==> config.mk <==
export PLATFORM = asap7
export DESIGN_NAME = bnn_acc_seq_flat
export DESIGN_NICKNAME = d
export VERILOG_FILES = /design/src/rtl/bnn_acc_seq_pkg.sv /design/src/rtl/bnn_acc_seq_if.sv /design/src/rtl/bnn_acc_seq.sv /design/src/flat_wrapper.sv
export SDC_FILE = /design/constraint.sdc
export NUM_CORES = 1
export LEC_CHECK = 0
export ABC_AREA = 1
export BUFFER_PORTS_ARGS = -buffer_cell BUFx3_ASAP7_75t_R
export CAP_MARGIN = 5
export CELL_PAD_IN_SITES_DETAIL_PLACEMENT = 0
export CELL_PAD_IN_SITES_GLOBAL_PLACEMENT = 1
export CORE_UTILIZATION = 40
export CORNER = TC
export CTS_CLUSTER_SIZE = 14
export DETAILED_ROUTE_END_ITERATION = 8
export MAX_ROUTING_LAYER = M5
export PLACE_DENSITY_LB_ADDON = 0.1
export SLEW_MARGIN = 40
export SYNTH_ARGS = -nofsm -noshare
export SYNTH_HDL_FRONTEND = slang
export SYNTH_SLANG_ARGS = --single-unit
export TNS_END_PERCENT = 30
==> constraint.sdc <==
# times in ps, capacitances in fF
create_clock -name clk -period 190 [get_ports clk]
set_input_delay 38 -clock clk [delete_from_list [all_inputs] [get_ports clk]]
set_output_delay 38 -clock clk [all_outputs]
set_load 0.5 [all_outputs]
==> src/rtl/bnn_acc_seq_pkg.sv <==
// Shared types for the bit-serial BNN accumulator sequencer.
// ALU op encodings and FSM state encodings.
package bnn_acc_seq_pkg;

  localparam logic ALU_OP_ADD1 = 1'b0;
  localparam logic ALU_OP_SUB1 = 1'b1;

  typedef enum logic [1:0] {
    ACC_ST_IDLE = 2'd0,
    ACC_ST_RUN  = 2'd1,
    ACC_ST_DONE = 2'd2
  } acc_st_e;

endpackage

==> src/rtl/bnn_acc_seq_if.sv <==
// Bus bundle for bnn_acc_seq: input handshake, alu link, output handshake.
// slave = sequencer side, master = upstream/alu/downstream side.
interface bnn_acc_seq_if #(
  parameter int n = 12,
  parameter int K = 16
) ();
  logic         in_valid;
  logic         in_ready;
  logic [K-1:0] in_act;
  logic [K-1:0] in_wgt;
  logic         alu_in_a_lsb;
  logic         alu_op;
  logic [n-1:0] alu_in_b;
  logic [n-1:0] alu_out;
  logic         out_valid;
  logic         out_ready;
  logic [n-1:0] out_data;
  logic         busy;

  modport slave (
    input  in_valid, in_act, in_wgt, alu_out, out_ready,
    output in_ready, alu_in_a_lsb, alu_op, alu_in_b,
    output out_valid, out_data, busy
  );

  modport master (
    output in_valid, in_act, in_wgt, alu_out, out_ready,
    input  in_ready, alu_in_a_lsb, alu_op, alu_in_b,
    input  out_valid, out_data, busy
  );
endinterface

==> src/rtl/bnn_acc_seq.sv <==
// Walks act/wgt LSB-first, driving an external alu and registering its sum.
// Ports: clk, rst_n (async low), bus (slave: in/alu/out handshakes, busy).
module bnn_acc_seq
  import bnn_acc_seq_pkg::*;
#(
  parameter int n  = 12,
  parameter int K  = 16,
  parameter int CW = 5
) (
  input  logic           clk,
  input  logic           rst_n,
  bnn_acc_seq_if.slave   bus
);

  acc_st_e       state_q, state_d;
  logic [n-1:0]  acc_q, acc_d;
  logic [K-1:0]  act_q, act_d;
  logic [K-1:0]  wgt_q, wgt_d;
  logic [CW-1:0] cnt_q, cnt_d;

  logic st_run;
  logic st_done;

  always_ff @(posedge clk or negedge rst_n) begin
    if (!rst_n) begin
      state_q <= ACC_ST_IDLE;
      acc_q   <= '0;
      act_q   <= '0;
      wgt_q   <= '0;
      cnt_q   <= '0;
    end else begin
      state_q <= state_d;
      acc_q   <= acc_d;
      act_q   <= act_d;
      wgt_q   <= wgt_d;
      cnt_q   <= cnt_d;
    end
  end

  always_comb begin
    state_d = state_q;
    acc_d   = acc_q;
    act_d   = act_q;
    wgt_d   = wgt_q;
    cnt_d   = cnt_q;
    unique case (state_q)
      ACC_ST_IDLE: begin
        if (bus.in_valid) begin
          act_d   = bus.in_act;
          wgt_d   = bus.in_wgt;
          acc_d   = '0;
          cnt_d   = '0;
          state_d = ACC_ST_RUN;
        end
      end
      ACC_ST_RUN: begin
        acc_d = bus.alu_out;
        act_d = act_q >> 1;
        wgt_d = wgt_q >> 1;
        cnt_d = cnt_q + CW'(1);
        if (cnt_q == CW'(K - 1)) begin
          state_d = ACC_ST_DONE;
        end
      end
      ACC_ST_DONE: begin
        if (bus.out_ready) begin
          state_d = ACC_ST_IDLE;
        end
      end
      default: state_d = ACC_ST_IDLE;
    endcase
  end

  assign st_run  = (state_q == ACC_ST_RUN);
  assign st_done = (state_q == ACC_ST_DONE);

  assign bus.in_ready  = (state_q == ACC_ST_IDLE);
  assign bus.busy      = st_run | st_done;
  assign bus.out_valid = st_done;
  assign bus.out_data  = st_done ? acc_q : '0;

  // Outside RUN the alu sees acc+0, so its output is a harmless no-op.
  assign bus.alu_in_a_lsb = st_run & act_q[0];
  assign bus.alu_op       = (st_run && !wgt_q[0]) ? ALU_OP_SUB1
                                                  : ALU_OP_ADD1;
  assign bus.alu_in_b     = acc_q;

endmodule
==> src/flat_wrapper.sv <==
// flat-port wrapper written by rule: the top's interface ports become plain ports
module bnn_acc_seq_flat import bnn_acc_seq_pkg::*;
#(
  parameter int n  = 12,
  parameter int K  = 16,
  parameter int CW = 5
)
  (clk, rst_n, bus_in_valid, bus_in_act, bus_in_wgt, bus_alu_out, bus_out_ready, bus_in_ready, bus_alu_in_a_lsb, bus_alu_op, bus_alu_in_b, bus_out_valid, bus_out_data, bus_busy);
  bnn_acc_seq_if #(.n(n), .K(K)) bus_i ();
  input  logic clk;
  input  logic rst_n;
  input wire logic [$bits(bus_i.in_valid)-1:0] bus_in_valid;
  input wire logic [$bits(bus_i.in_act)-1:0] bus_in_act;
  input wire logic [$bits(bus_i.in_wgt)-1:0] bus_in_wgt;
  input wire logic [$bits(bus_i.alu_out)-1:0] bus_alu_out;
  input wire logic [$bits(bus_i.out_ready)-1:0] bus_out_ready;
  output wire logic [$bits(bus_i.in_ready)-1:0] bus_in_ready;
  output wire logic [$bits(bus_i.alu_in_a_lsb)-1:0] bus_alu_in_a_lsb;
  output wire logic [$bits(bus_i.alu_op)-1:0] bus_alu_op;
  output wire logic [$bits(bus_i.alu_in_b)-1:0] bus_alu_in_b;
  output wire logic [$bits(bus_i.out_valid)-1:0] bus_out_valid;
  output wire logic [$bits(bus_i.out_data)-1:0] bus_out_data;
  output wire logic [$bits(bus_i.busy)-1:0] bus_busy;
  assign bus_i.in_valid = bus_in_valid;
  assign bus_i.in_act = bus_in_act;
  assign bus_i.in_wgt = bus_in_wgt;
  assign bus_i.alu_out = bus_alu_out;
  assign bus_i.out_ready = bus_out_ready;
  assign bus_in_ready = bus_i.in_ready;
  assign bus_alu_in_a_lsb = bus_i.alu_in_a_lsb;
  assign bus_alu_op = bus_i.alu_op;
  assign bus_alu_in_b = bus_i.alu_in_b;
  assign bus_out_valid = bus_i.out_valid;
  assign bus_out_data = bus_i.out_data;
  assign bus_busy = bus_i.busy;
  bnn_acc_seq #(.n(n), .K(K), .CW(CW)) u_core (.clk(clk), .rst_n(rst_n), .bus(bus_i));
endmodule
Word level (Yosys, flattened, before mapping)
Index checks and enable logic that the tools add are counted.
{"block": "word_totals", "regBits": 51, "inputBits": 48, "output_inout_bits": 29, "word_cells": 34}
{"block": "op_classes", "addsub": 1, "n_eq_ne": 6, "mux": 14, "bitwise": 2, "n_reduce_logical": 6}
{"cell": "case mux 16 bit (2 select lines)", "count": 2}
{"cell": "two-way mux 16 bit", "count": 2}
{"cell": "two-way mux 12 bit", "count": 2}
{"cell": "case mux 12 bit (2 select lines)", "count": 1}
{"cell": "case mux 5 bit (2 select lines)", "count": 1}
{"cell": "two-way mux 2 bit", "count": 3}
{"cell": "!= test 2 bit, second input constant", "count": 3}
{"cell": "case mux 2 bit (3 select lines)", "count": 1}
{"cell": "adder 5 x 1 -> 5 bit, second input constant", "count": 1}
{"cell": "equality test 5 x 4 -> 1 bit, second input constant", "count": 1}
{"cell": "two-way mux 5 bit", "count": 1}
{"cell": "AND reduction 3 bit", "count": 1}
{"cell": "equality test 2 x 1 -> 1 bit, second input constant", "count": 1}
{"cell": "equality test 2 bit, second input constant", "count": 1}
{"cell": "logical NOT 2 bit", "count": 1}
{"cell": "AND reduction 2 bit", "count": 1}
{"cell": "nonzero test 2 bit", "count": 1}
{"cell": "AND 1 bit", "count": 1}
{"cell": "logical AND 1 bit", "count": 1}
{"cell": "logical NOT 1 bit", "count": 1}
{"cell": "two-way mux 1 bit", "count": 1}
{"cell": "bitwise OR 1 bit", "count": 1}

Longest topological paths before layout
Gate-level depths: netlist of the first run.
{"block": "logic_depth", "word_depth": 3, "mapped_depth": 8, "depth_no_buf": 5}

Worst setup path before layout of the first run
No wires, ideal clock.
{"block": "synth_path", "path_kind": "register -> register", "startpoint": "reg u_core.state_q[1]", "endpoint": "reg u_core.act_q[10]", "setup_time_ps": 21.8, "arrival_ps": 185.6, "t_required_ps": 168.2, "path_slack_ps": -17.3, "stages_incl_launch_ff": 9, "n_path_buf": 3, "period_less_slack_ps": 207.3, "cell_sequence": "DFFASRHQNx1 > BUFx6f > INVx3 > NOR2x2 > BUFx12f > BUFx12f > NAND2x1 > NAND2x1 > AOI21x1"}
{"block": "synth_via", "elab_chain_len": 3, "elab_cells_between_ends": 6, "cone_classes": "eq/ne: 2; mux: 1; reduce/logical: 3"}
{"element": "from (decl)", "line_no": "bnn_acc_seq.sv:15", "source": "acc_st_e state_q, state_d;"}
{"element": "from (signal assigned)", "line_no": "bnn_acc_seq.sv:32", "source": "state_q <= state_d;"}
{"element": "equality test 2 x 1 -> 1 bit or logical NOT 2 bit (tied branches)", "line_no": "bnn_acc_seq.sv:46", "source": "unique case (state_q)"}
{"element": "nonzero test 2 bit (no line) or != test 2 bit (tied branches)"}
{"element": "AND reduction 2 bit (no line)"}
{"element": "to (signal assigned)", "line_no": "bnn_acc_seq.sv:34", "source": "act_q <= act_d;"}
{"element": "to (decl)", "line_no": "bnn_acc_seq.sv:17", "source": "logic [K-1:0] act_q, act_d;"}
Several ways; a longest one is shown, not always the timed one.
A chain may end at the register's enable or synchronous reset.

Worst setup path after layout of the first run
{"block": "layout_path", "startpoint": "reg u_core.state_q[1]", "endpoint": "out bus_out_data[2]"}
{"block": "layout_via", "elab_chain_len": 2}
{"element": "equality test 2 bit", "line_no": "bnn_acc_seq.sv:75", "source": "assign st_done = (state_q == ACC_ST_DONE);"}
{"element": "two-way mux 12 bit", "line_no": "bnn_acc_seq.sv:80", "source": "assign bus.out_data = st_done ? acc_q : '0;"}
{"element": "to (decl)", "line_no": "flat_wrapper.sv:22", "source": "output wire logic [$bits(bus_i.out_data)-1:0] bus_out_data;"}
No other way between the ends.

==> flow_metrics.tcl, run 1 <==
set metrics [dict create \
    fin_crit_sh_pct 144 \
    critPathSlowestCell "DFFASRHQNx1" \
    place_ws_ps -38.2 \
    drt_pass1_iterations 2 \
    final_common_cell "BUFx3" \
    clock_sinks 51 \
    final_cell_mix "BUFx3 (94), NAND2x1 (61), DFFASRHQNx1 (51), TIEHIx1 (51), BUFx2 (35)" \
    grt_max_degree 31 \
    vias 3249 \
    min_period_ps 274 \
    insertedDiodeCount 0 \
    place_area_um2 55.5 \
    m2Wirelength_um 377 \
    dieArea_um2 157 \
    synth_top_area_cell "DFFASRHQNx1" \
    cap_violations 0 \
    io_pins 77 \
    cts_buffers 5 \
    groute.usage.overall_pct 9.97 \
    max_slew.worst_pin.slew_ps 57.1 \
    row_count 38 \
    crit_type "flip-flop to primary output" \
    hold_class "input pin to flip-flop" \
    wl_m3_um 449 \
    ir_drop_uv 8680 \
    start_kind "flip-flop" \
    die_h_um 12.5 \
    cts_root_buf "BUFx2" \
    crit_required_ps 152 \
    grt_setup_unrepaired "yes" \
    syn-cell-area_um2 44.3 \
    ant_nets 0 \
    grt_pass1_vias 3244 \
    drtIter0Drc 56 \
    layout.nets 536 \
    max_freq_ghz 3.65 \
    yosysSeqAreaShare_pct 43.6 \
    gp_congestion 0.538 \
    maxSlewHeadroom_pct 82.2 \
    core_area_um2 107 \
    wl_um 940 \
    netlist_instances 302 \
    dr_wl_m4_um 58 \
    synth.avg_cell_area_um2 0.147 \
    die_w_um 12.5 \
    hpwlAfterDp_um 649 \
    cts_tree "built" \
    powerDensity_mw_per_mm2 27600 \
    htree_levels 2 \
    clk_pin_slew_ps 50 \
    drc_errors 0 \
    synth_top_area_share_pct 43.6 \
    hold_viol 0 \
    start_util_pct 41.2 \
    violations "negative setup slack" \
    drive_gt1_share_pct 47.2 \
    path_cells "INVx4, BUFx12f, AND3x1, BUFx3" \
    cp-end-kind "primary output" \
    final_cell_area_um2 62.4 \
    critPathArrivalTime_ps 236 \
    clock_path_buffers 2 \
    slew_viol_final 0 \
    fin_ws_ps -83.7 \
    ys_ff_latch 51 \
    routedWlPerCell_um 1.66 \
    clock_latency_ps 61 \
    synth_cell_type_count 27 \
    grt_pass1_wl_um 1530 \
    synthTopCellsByArea "DFFASRHQNx1 (44%), NAND2x1 (13%), AOI21x1 (8.7%), AO21x1 (5.9%), AND2x2 (4.1%)" \
    yosysWarnings 1 \
    synthToLayoutAreaGrowth_pct 41.0 \
    via_per_inst 5.75 \
    p_leak_nw 56.4 \
    cpPeakStageDelay_ps 88 \
    status "complete, but fails checks" \
    grt.overflow.total 0 \
    finClkSkew_ps 7.84 \
    worstPathMaxFanout 12 \
    io_buffers 76 \
    finish.utilization_pct 58.1 \
    finalSetupViolations 80 \
]
metrics by stage:
step	std cells	total power, mW	hold slack (ps)	TNS (ps)
global placement	511	1.44	31.3	-1585
detailed placement	511	1.44	31.4	-1835
global route	565	1.80	0.263	-4932
floorplan	352	1.28	16.8	-566
CTS	549	1.69	1.09	-3747
finish	565	1.72	4.06	-4247
cells by family after synthesis:
group	synth area share, %
AND/OR/NAND/NOR	25.9
AO/OA/AOI/OAI	20.7
flip-flops	43.6
buffers and inverters	9.32
XOR/XNOR	0.362
other	0.0987
synth_stat cells:
cell,count
NAND2x1,66
DFFASRHQNx1,51
AOI21x1,33
AO21x1,30
AND2x2,21
INVx1,18
AND3x1,14
AND2x4,10
AO22x2,10
BUFx2,10
BUFx12f,6
NOR2x1,6
AO22x1,4
BUFx3,4
OAI21x1,4
BUFx6f,3
INVx4,2
INVx3,1
NAND3x1,1
NOR2x2,1
NOR3x1,1
OA21x2,1
OAI22x1,1
OR2x2,1
OR3x1,1
TIEHIx1,1
XNOR2x2,1
flip-flops by register name, summed over array words and instances (netlist names):
signal	flops
u_core.state_q	2
u_core.wgt_q	16
u_core.cnt_q	5
u_core.act_q	16
u_core.bus.alu_in_b	12
report_power, final:
part / leakage, nW / total, mW / switching, mW / internal (mW)
Combinational: 46.7 / 0.975 / 0.463 / 0.511
Sequential: 9.16 / 0.608 / 0.0991 / 0.509
Clock: 0.597 / 0.141 / 0.106 / 0.0342
Total: 56.4 / 1.72 / 0.669 / 1.05
path summary, 6_finish.rpt:
kind | slack (ps) | cells after the start | endpoint | startpoint
worst min register to register | 66 | 3 | u_core.cnt_q[4]$_DFFE_PN0P_ | u_core.cnt_q[4]$_DFFE_PN0P_
max in group asynchronous | 132 | 5 | u_core.act_q[13]$_DFFE_PN0P_ | rst_n
worst max register to register | -69 | 6 | u_core.wgt_q[6]$_DFFE_PN0P_ | u_core.state_q[1]$_DFFE_PN0P_
worst min-delay path | 4 | 4 | u_core.wgt_q[12]$_DFFE_PN0P_ | bus_in_wgt[12]
min in group asynchronous | 7 | 4 | u_core.act_q[3]$_DFFE_PN0P_ | rst_n
worst max-delay path | -84 | 4 | bus_out_data[2] | u_core.state_q[1]$_DFFE_PN0P_
area by class of cell:
class	instances	area, um^2
Fill cell	585	45.0
Tie cell	51	2.23
Sequential cell	51	19.3
Clock inverter	3	0.233
Inverter	21	1.33
Multi-Input combinational cell	206	21.3
Tap cell	76	2.22
Timing Repair Buffer	152	15.5
Clock buffer	5	0.365
critical path: cells and delay by family, from the launching register on:
family	cells	cell delay, ps
flip-flops	1	88
AND/OR/NAND/NOR	1	25
buffers and inverters	3	59
metal layers:
layer  GRT usage [%]  part of all wire [%]
M7                 -                     0
M6                 -                     0
M5              2.75                   5.7
M4              2.16                   6.2
M3              15.4                    48
M2              17.2                    40
repair_timing:
item / CTS / global route
hold buffers: 18 / 12
endpoints found under the hold margin: 66 / 12
gates resized for setup: 48 / 15
endpoints found under the setup margin: 80 / 80
gates cloned: 3 / 1
pin swaps: 16 / 7
setup buffers: 10 / 3
Power figures use the tool's default switching activity.
==> run 2, diff against run 1 <==
--- a/config.mk
+++ b/config.mk
@@ -14,7 +14,6 @@
 export CORNER = TC
 export CTS_CLUSTER_SIZE = 14
 export DETAILED_ROUTE_END_ITERATION = 8
-export MAX_ROUTING_LAYER = M5
 export PLACE_DENSITY_LB_ADDON = 0.1
 export SLEW_MARGIN = 40
 export SYNTH_ARGS = -nofsm -noshare
==> run 2 against run 1 <==
Net effect:
- the flow still finishes with violations (negative setup slack)
- sequential share of layout area decreased by 0.12 points
- via count increased by 0.83%
- combinational power decreased by 1%
- global-route usage decreased by 2.4 points
- sequential power decreased by 0.8%
- flip-flop and latch count unchanged
- total power increased by 2.2%
- setup slack improved by 2.0 ps
- wire length increased by 0.53%
- utilization increased by 0.22 points
- count of clock-buffer cells in the layout increased by 3
- highest routed layer unchanged
==> flow_metrics.tcl, run 2 (synthesis gave the netlist of run 1 again) <==
set metrics [dict create \
    status "complete, but fails checks" \
    violations "negative setup slack" \
    cp-end-kind "primary output" \
    wl_um 945 \
    die_h_um 12.5 \
    hold_class "input pin to flip-flop" \
    cts_buffers 5 \
    crit_required_ps 152 \
    routedWlPerCell_um 1.66 \
    m2Wirelength_um 365 \
    drtIter0Drc 30 \
    switching_power_uw 655 \
    start_kind "flip-flop" \
    row_count 38 \
    min_from "bus_alu_out[7]" \
    p_seq_share_pct 34.2 \
    maxSlewHeadroom_pct 83.1 \
    cpPeakStageDelay_ps 87 \
    p_leak_nw 57.0 \
    crit_type "flip-flop to primary output" \
    io_buffers 76 \
    htree_levels 2 \
    drive_gt1_share_pct 46.1 \
    path_cells "INVx4, BUFx12f, AND3x1, BUFx3" \
    grt.overflow.total 0 \
    fin_setup_tns_ps -4586 \
    whs_path_depth 3 \
    wl_m3_um 465 \
    clock_path_buffers 2 \
    groute.usage.overall_pct 7.56 \
    pwr-share-clk_pct 11.1 \
    cts_tree "built" \
    intPower_mw 1.11 \
    fin_crit_sh_pct 143 \
    hold_viol 0 \
    worstPathMaxFanout 12 \
    drc_errors 0 \
    io_pins 77 \
    dieArea_um2 157 \
    slew_viol_final 0 \
    final_cell_mix "BUFx3 (99), NAND2x1 (66), DFFASRHQNx1 (51), TIEHIx1 (51)" \
    clock_sinks 51 \
    gp_congestion 0.528 \
    highest_layer "M5" \
    critPathArrivalTime_ps 234 \
    power_mw 1.76 \
    via_per_inst 5.77 \
    hpwlAfterDp_um 647 \
    final_common_cell "BUFx3" \
    clk_pin_slew_ps 49 \
    switching_share_pct 37.2 \
    start_util_pct 41.2 \
    powerDensity_mw_per_mm2 28100 \
    path_depth 4 \
    fin_ws_ps -81.6 \
    r2r_cells 10 \
    synthToLayoutAreaGrowth_pct 41.5 \
    dr_wl_m4_um 66 \
    cap_violations 0 \
    p_comb_share_pct 54.7 \
    critical_path.top_delay_family "flip-flops" \
    insertedDiodeCount 0 \
    ir_drop_uv 9580 \
    grt_max_degree 24 \
    finClkSkew_ps 6.72 \
    layout.nets 539 \
    min_period_ps 272 \
    cts_root_buf "BUFx2" \
    ant_nets 0 \
    max_freq_ghz 3.68 \
    grt_pass1_vias 3240 \
    die_w_um 12.5 \
    crit_buf_inv 3 \
    r2r_start "u_core.state_q[0]$_DFFE_PN0P_" \
    finalSetupViolations 80 \
    max_slew.worst_pin.slew_ps 54.0 \
    critPathSlowestCell "DFFASRHQNx1" \
    clock_latency_ps 59 \
    startpoint "u_core.state_q[1]$_DFFE_PN0P_" \
    drt_pass1_iterations 3 \
    grt_pass1_wl_um 1510 \
    vias 3276 \
    grt_setup_unrepaired "yes" \
    core_area_um2 107 \
]
-- run 2: cell types whose count changed in the layout (fill, tap and decap cells not counted), moves of 2 or more --
cell and delta:
BUFx3 +5, NAND2x1 +5, NAND2x2 -5, BUFx10 +3
AO22x1 +2, AO22x2 -2, BUFx12f -2, BUFx2 -2
BUFx6f +2, INVx3 -2
-- run 2: area by class of cell --
type	count	area, um^2
Tap cell	76	2.22
Tie cell	51	2.23
Multi-Input combinational cell	206	21.0
Inverter	21	1.33
Timing Repair Buffer	155	15.6
Sequential cell	51	19.3
Clock buffer	8	0.977
Fill cell	594	44.8
-- run 2: through the flow --
stage               instances  utilization [%]  hold slack, ps  instance area (um^2)  worst slack [ps]
floorplan                 352                -            16.8                  46.5             -15.6
global placement          511             51.6            38.0                  55.5             -32.3
detailed placement        511             51.6            38.2                  55.5             -36.4
CTS                       553             56.5           0.103                  60.7             -85.0
global route              568             58.3           0.764                  62.7             -93.0
finish                    568             58.3            5.64                  62.7             -81.6
-- run 2: power by group through the flow --
stage	registers, mW	clock network (mW)	logic (mW)
2_1_floorplan	0.607	0	0.677
3_3_place_gp	0.613	0	0.823
3_5_place_dp	0.612	0	0.830
4_1_cts	0.604	0.199	0.926
5_1_grt	0.611	0.208	1.01
6_report	0.603	0.196	0.963
-- run 2: timing repair --
item	4_1_cts	5_1_grt
pin swaps	7	17
setup buffers	14	4
hold endpoints to repair	44	24
hold buffers	17	10
gates cloned	3	2
resized for setup	35	23
setup endpoints to repair	80	80
-- run 2: routing by layer --
metal	vias to the layer above	GRT usage, %
M4	53	2.53
M1	1302	-
M3	139	15.2
M7	-	0
M2	1782	16.7
M6	0	0
M5	0	2.61
-- run 2: worst paths after layout --
check,endpoint,slack [ps]
max reg2reg,u_core.wgt_q[5]$_DFFE_PN0P_,-78
min,u_core.bus.alu_in_b[7]$_DFFE_PN0P_,6
max,bus_out_data[8],-82
min in group asynchronous,u_core.act_q[1]$_DFFE_PN0P_,16
max in group asynchronous,u_core.wgt_q[2]$_DFFE_PN0P_,145
min reg2reg,u_core.cnt_q[4]$_DFFE_PN0P_,66
-- run 2: worst min-delay path, stage by stage --
cell	delay, ps
BUFx2	15
BUFx3	16
AO22x2	20
==> run 3, diff against run 2 <==
--- a/config.mk
+++ b/config.mk
@@ -14,7 +14,9 @@
 export CORNER = TC
 export CTS_CLUSTER_SIZE = 14
 export DETAILED_ROUTE_END_ITERATION = 8
+export HOLD_SLACK_MARGIN = 12.0
 export PLACE_DENSITY_LB_ADDON = 0.1
+export SKIP_LAST_GASP = 1
 export SLEW_MARGIN = 40
 export SYNTH_ARGS = -nofsm -noshare
 export SYNTH_HDL_FRONTEND = slang
==> run 3 against run 2 <==
Net effect:
- the run still ends with negative setup slack unresolved
- maximum frequency about the same
- via count up 6.2%
- combinational power fell by 0.5%
- clock skew grew 0.26 ps
- critical path depth unchanged
- register-to-register slack better by 5 ps
- count of clock-buffer cells in the layout unchanged
- sequential power fell by 1%
- final cell count rose by 6.7%
- total power down 0.60%
- global-route usage rose by 0.24 points
- hold slack better by 11 ps
- largest cell class unchanged
==> flow_metrics.tcl, run 3 (synthesis gave the netlist of run 1 again) <==
set metrics [dict create \
    status "complete, but fails checks" \
    violations "negative setup slack" \
    slew_viol_final 0 \
    clock_latency_ps 60 \
    cts_tree "built" \
    crit_buf_inv 3 \
    path_cells "INVx4, BUFx12f, AND3x1, BUFx3" \
    grt_setup_unrepaired "yes" \
    hpwlAfterDp_um 647 \
    final_common_cell "BUFx3" \
    drc_errors 0 \
    critical_path.top_delay_family "flip-flops" \
    grt_max_degree 24 \
    fin_crit_sh_pct 143 \
    r2r_cells 10 \
    finClkSkew_ps 6.98 \
    routedWlPerCell_um 1.60 \
    layout.nets 577 \
    r2r_end "u_core.wgt_q[5]$_DFFE_PN0P_" \
    min_period_ps 272 \
    crit_end "bus_out_data[8]" \
    start_util_pct 41.2 \
    grt_pass1_vias 3452 \
    p_leak_nw 57.9 \
    regArea_um2 19.3 \
    final_cell_area_um2 64.7 \
    vias 3479 \
    max_freq_ghz 3.68 \
    grt_pass1_wl_um 1560 \
    via_per_inst 5.74 \
    drive_gt1_share_pct 47.4 \
    dieArea_um2 157 \
    ant_nets 0 \
    io_pins 77 \
    groute.usage.overall_pct 7.80 \
    critPathArrivalTime_ps 234 \
    cpPeakStageDelay_ps 87 \
    cts_buffers 5 \
    cap_violations 0 \
    final_cell_mix "BUFx3 (104), BUFx2 (70), NAND2x1 (66)" \
    fillers 588 \
    hold_class "input pin to asynchronous set/reset pin" \
    worstPathMaxFanout 12 \
    synthToLayoutAreaGrowth_pct 46.1 \
    insertedDiodeCount 0 \
    clock_path_buffers 2 \
    max_slew.worst_pin.slew_ps 53.6 \
    place_area_um2 55.5 \
    cts_root_buf "BUFx2" \
    htree_levels 2 \
    drtIter0Drc 28 \
    critPathSlowestCell "DFFASRHQNx1" \
    clock_sinks 51 \
    row_count 38 \
    r2r_start "u_core.state_q[0]$_DFFE_PN0P_" \
    path_depth 4 \
    io_buffers 76 \
    startpoint "u_core.state_q[1]$_DFFE_PN0P_" \
    start_kind "flip-flop" \
    fin_ws_ps -81.7 \
    cp-end-kind "primary output" \
    ir_drop_uv 9560 \
    finalSetupViolations 80 \
    drt_pass1_iterations 2 \
    grt.overflow.total 0 \
    maxSlewHeadroom_pct 83.3 \
    die_h_um 12.5 \
    powerDensity_mw_per_mm2 27100 \
    clk_pin_slew_ps 49 \
    core_area_um2 107 \
    wl_um 968 \
    die_w_um 12.5 \
    crit_required_ps 152 \
    gp_congestion 0.528 \
    power_mw 1.75 \
    hold_viol 0 \
    crit_type "flip-flop to primary output" \
    multi_input_area_um2 20.9 \
    regToRegSetupSlack_ps -74 \
]
## run 3: layout make-up
cell class	count	share of cell area (%)
sequential	51	29.9
clock buffer	8	1.51
tie	51	3.45
tap	76	3.43
inverter	21	1.78
multi-input combinational	206	32.3
timing repair buffer	193	27.6
## run 3: layer usage
metal	track usage, %	up-vias	wire length [um]
M1	-	1378	-
M2	16.8	1907	370
M3	16.2	142	483
M4	2.53	52	66
M5	2.61	0	48
M6	0	0	0
M7	0	-	0
## run 3: worst min-delay path by stage
stage | startpoint | to | slack, ps | cells past startpoint
2_1_floorplan | rst_n | u_core.act_q[0]$_DFFE_PN0P_ | 17 | 0
3_3_place_gp | rst_n | u_core.wgt_q[12]$_DFFE_PN0P_ | 38 | 1
3_5_place_dp | rst_n | u_core.wgt_q[12]$_DFFE_PN0P_ | 38 | 1
4_1_cts | rst_n | u_core.act_q[1]$_DFFE_PN0P_ | 15 | 4
5_1_grt | rst_n | u_core.act_q[1]$_DFFE_PN0P_ | 14 | 4
6_report | rst_n | u_core.act_q[5]$_DFFE_PN0P_ | 17 | 4
## run 3: worst register-to-register path, stage delays in order (launching register included)
cell and delay, ps:
DFFASRHQNx1 69, BUFx6f 25, INVx6 11, BUFx6f 19
BUFx6f 15, OAI21x1 15, BUFx6f 23, BUFx6f 19
INVx8 11, BUFx6f 25, AOI21x1 14
## run 3: what timing repair did
action / in CTS / in global routing
pin swaps: 2 / 3
setup buffers: 14 / 4
cloned: 3 / 2
hold buffers: 64 / 0
setup endpoints to repair: 80 / 80
endpoints found under the hold margin: 97 / 0
gates resized for setup: 14 / 18
## run 3: power by group
group,internal (mW),leakage [nW],switching [mW],total [mW]
logic,0.500,47.4,0.458,0.958
registers,0.509,9.16,0.0884,0.597
clock network,0.0929,1.26,0.103,0.196
## run 3: metrics by stage
step | setup WS (ps) | TNS (ps) | cells | hold WS, ps | utilization (%)
2_1_floorplan | -15.6 | -566 | 352 | 16.8 | -
3_3_place_gp | -32.3 | -1649 | 511 | 38.0 | 51.6
3_5_place_dp | -36.4 | -1777 | 511 | 38.2 | 51.6
4_1_cts | -85.0 | -4995 | 600 | 15.5 | 58.9
5_1_grt | -93.2 | -5236 | 606 | 14.2 | 60.2
6_report | -81.7 | -4608 | 606 | 17.1 | 60.2
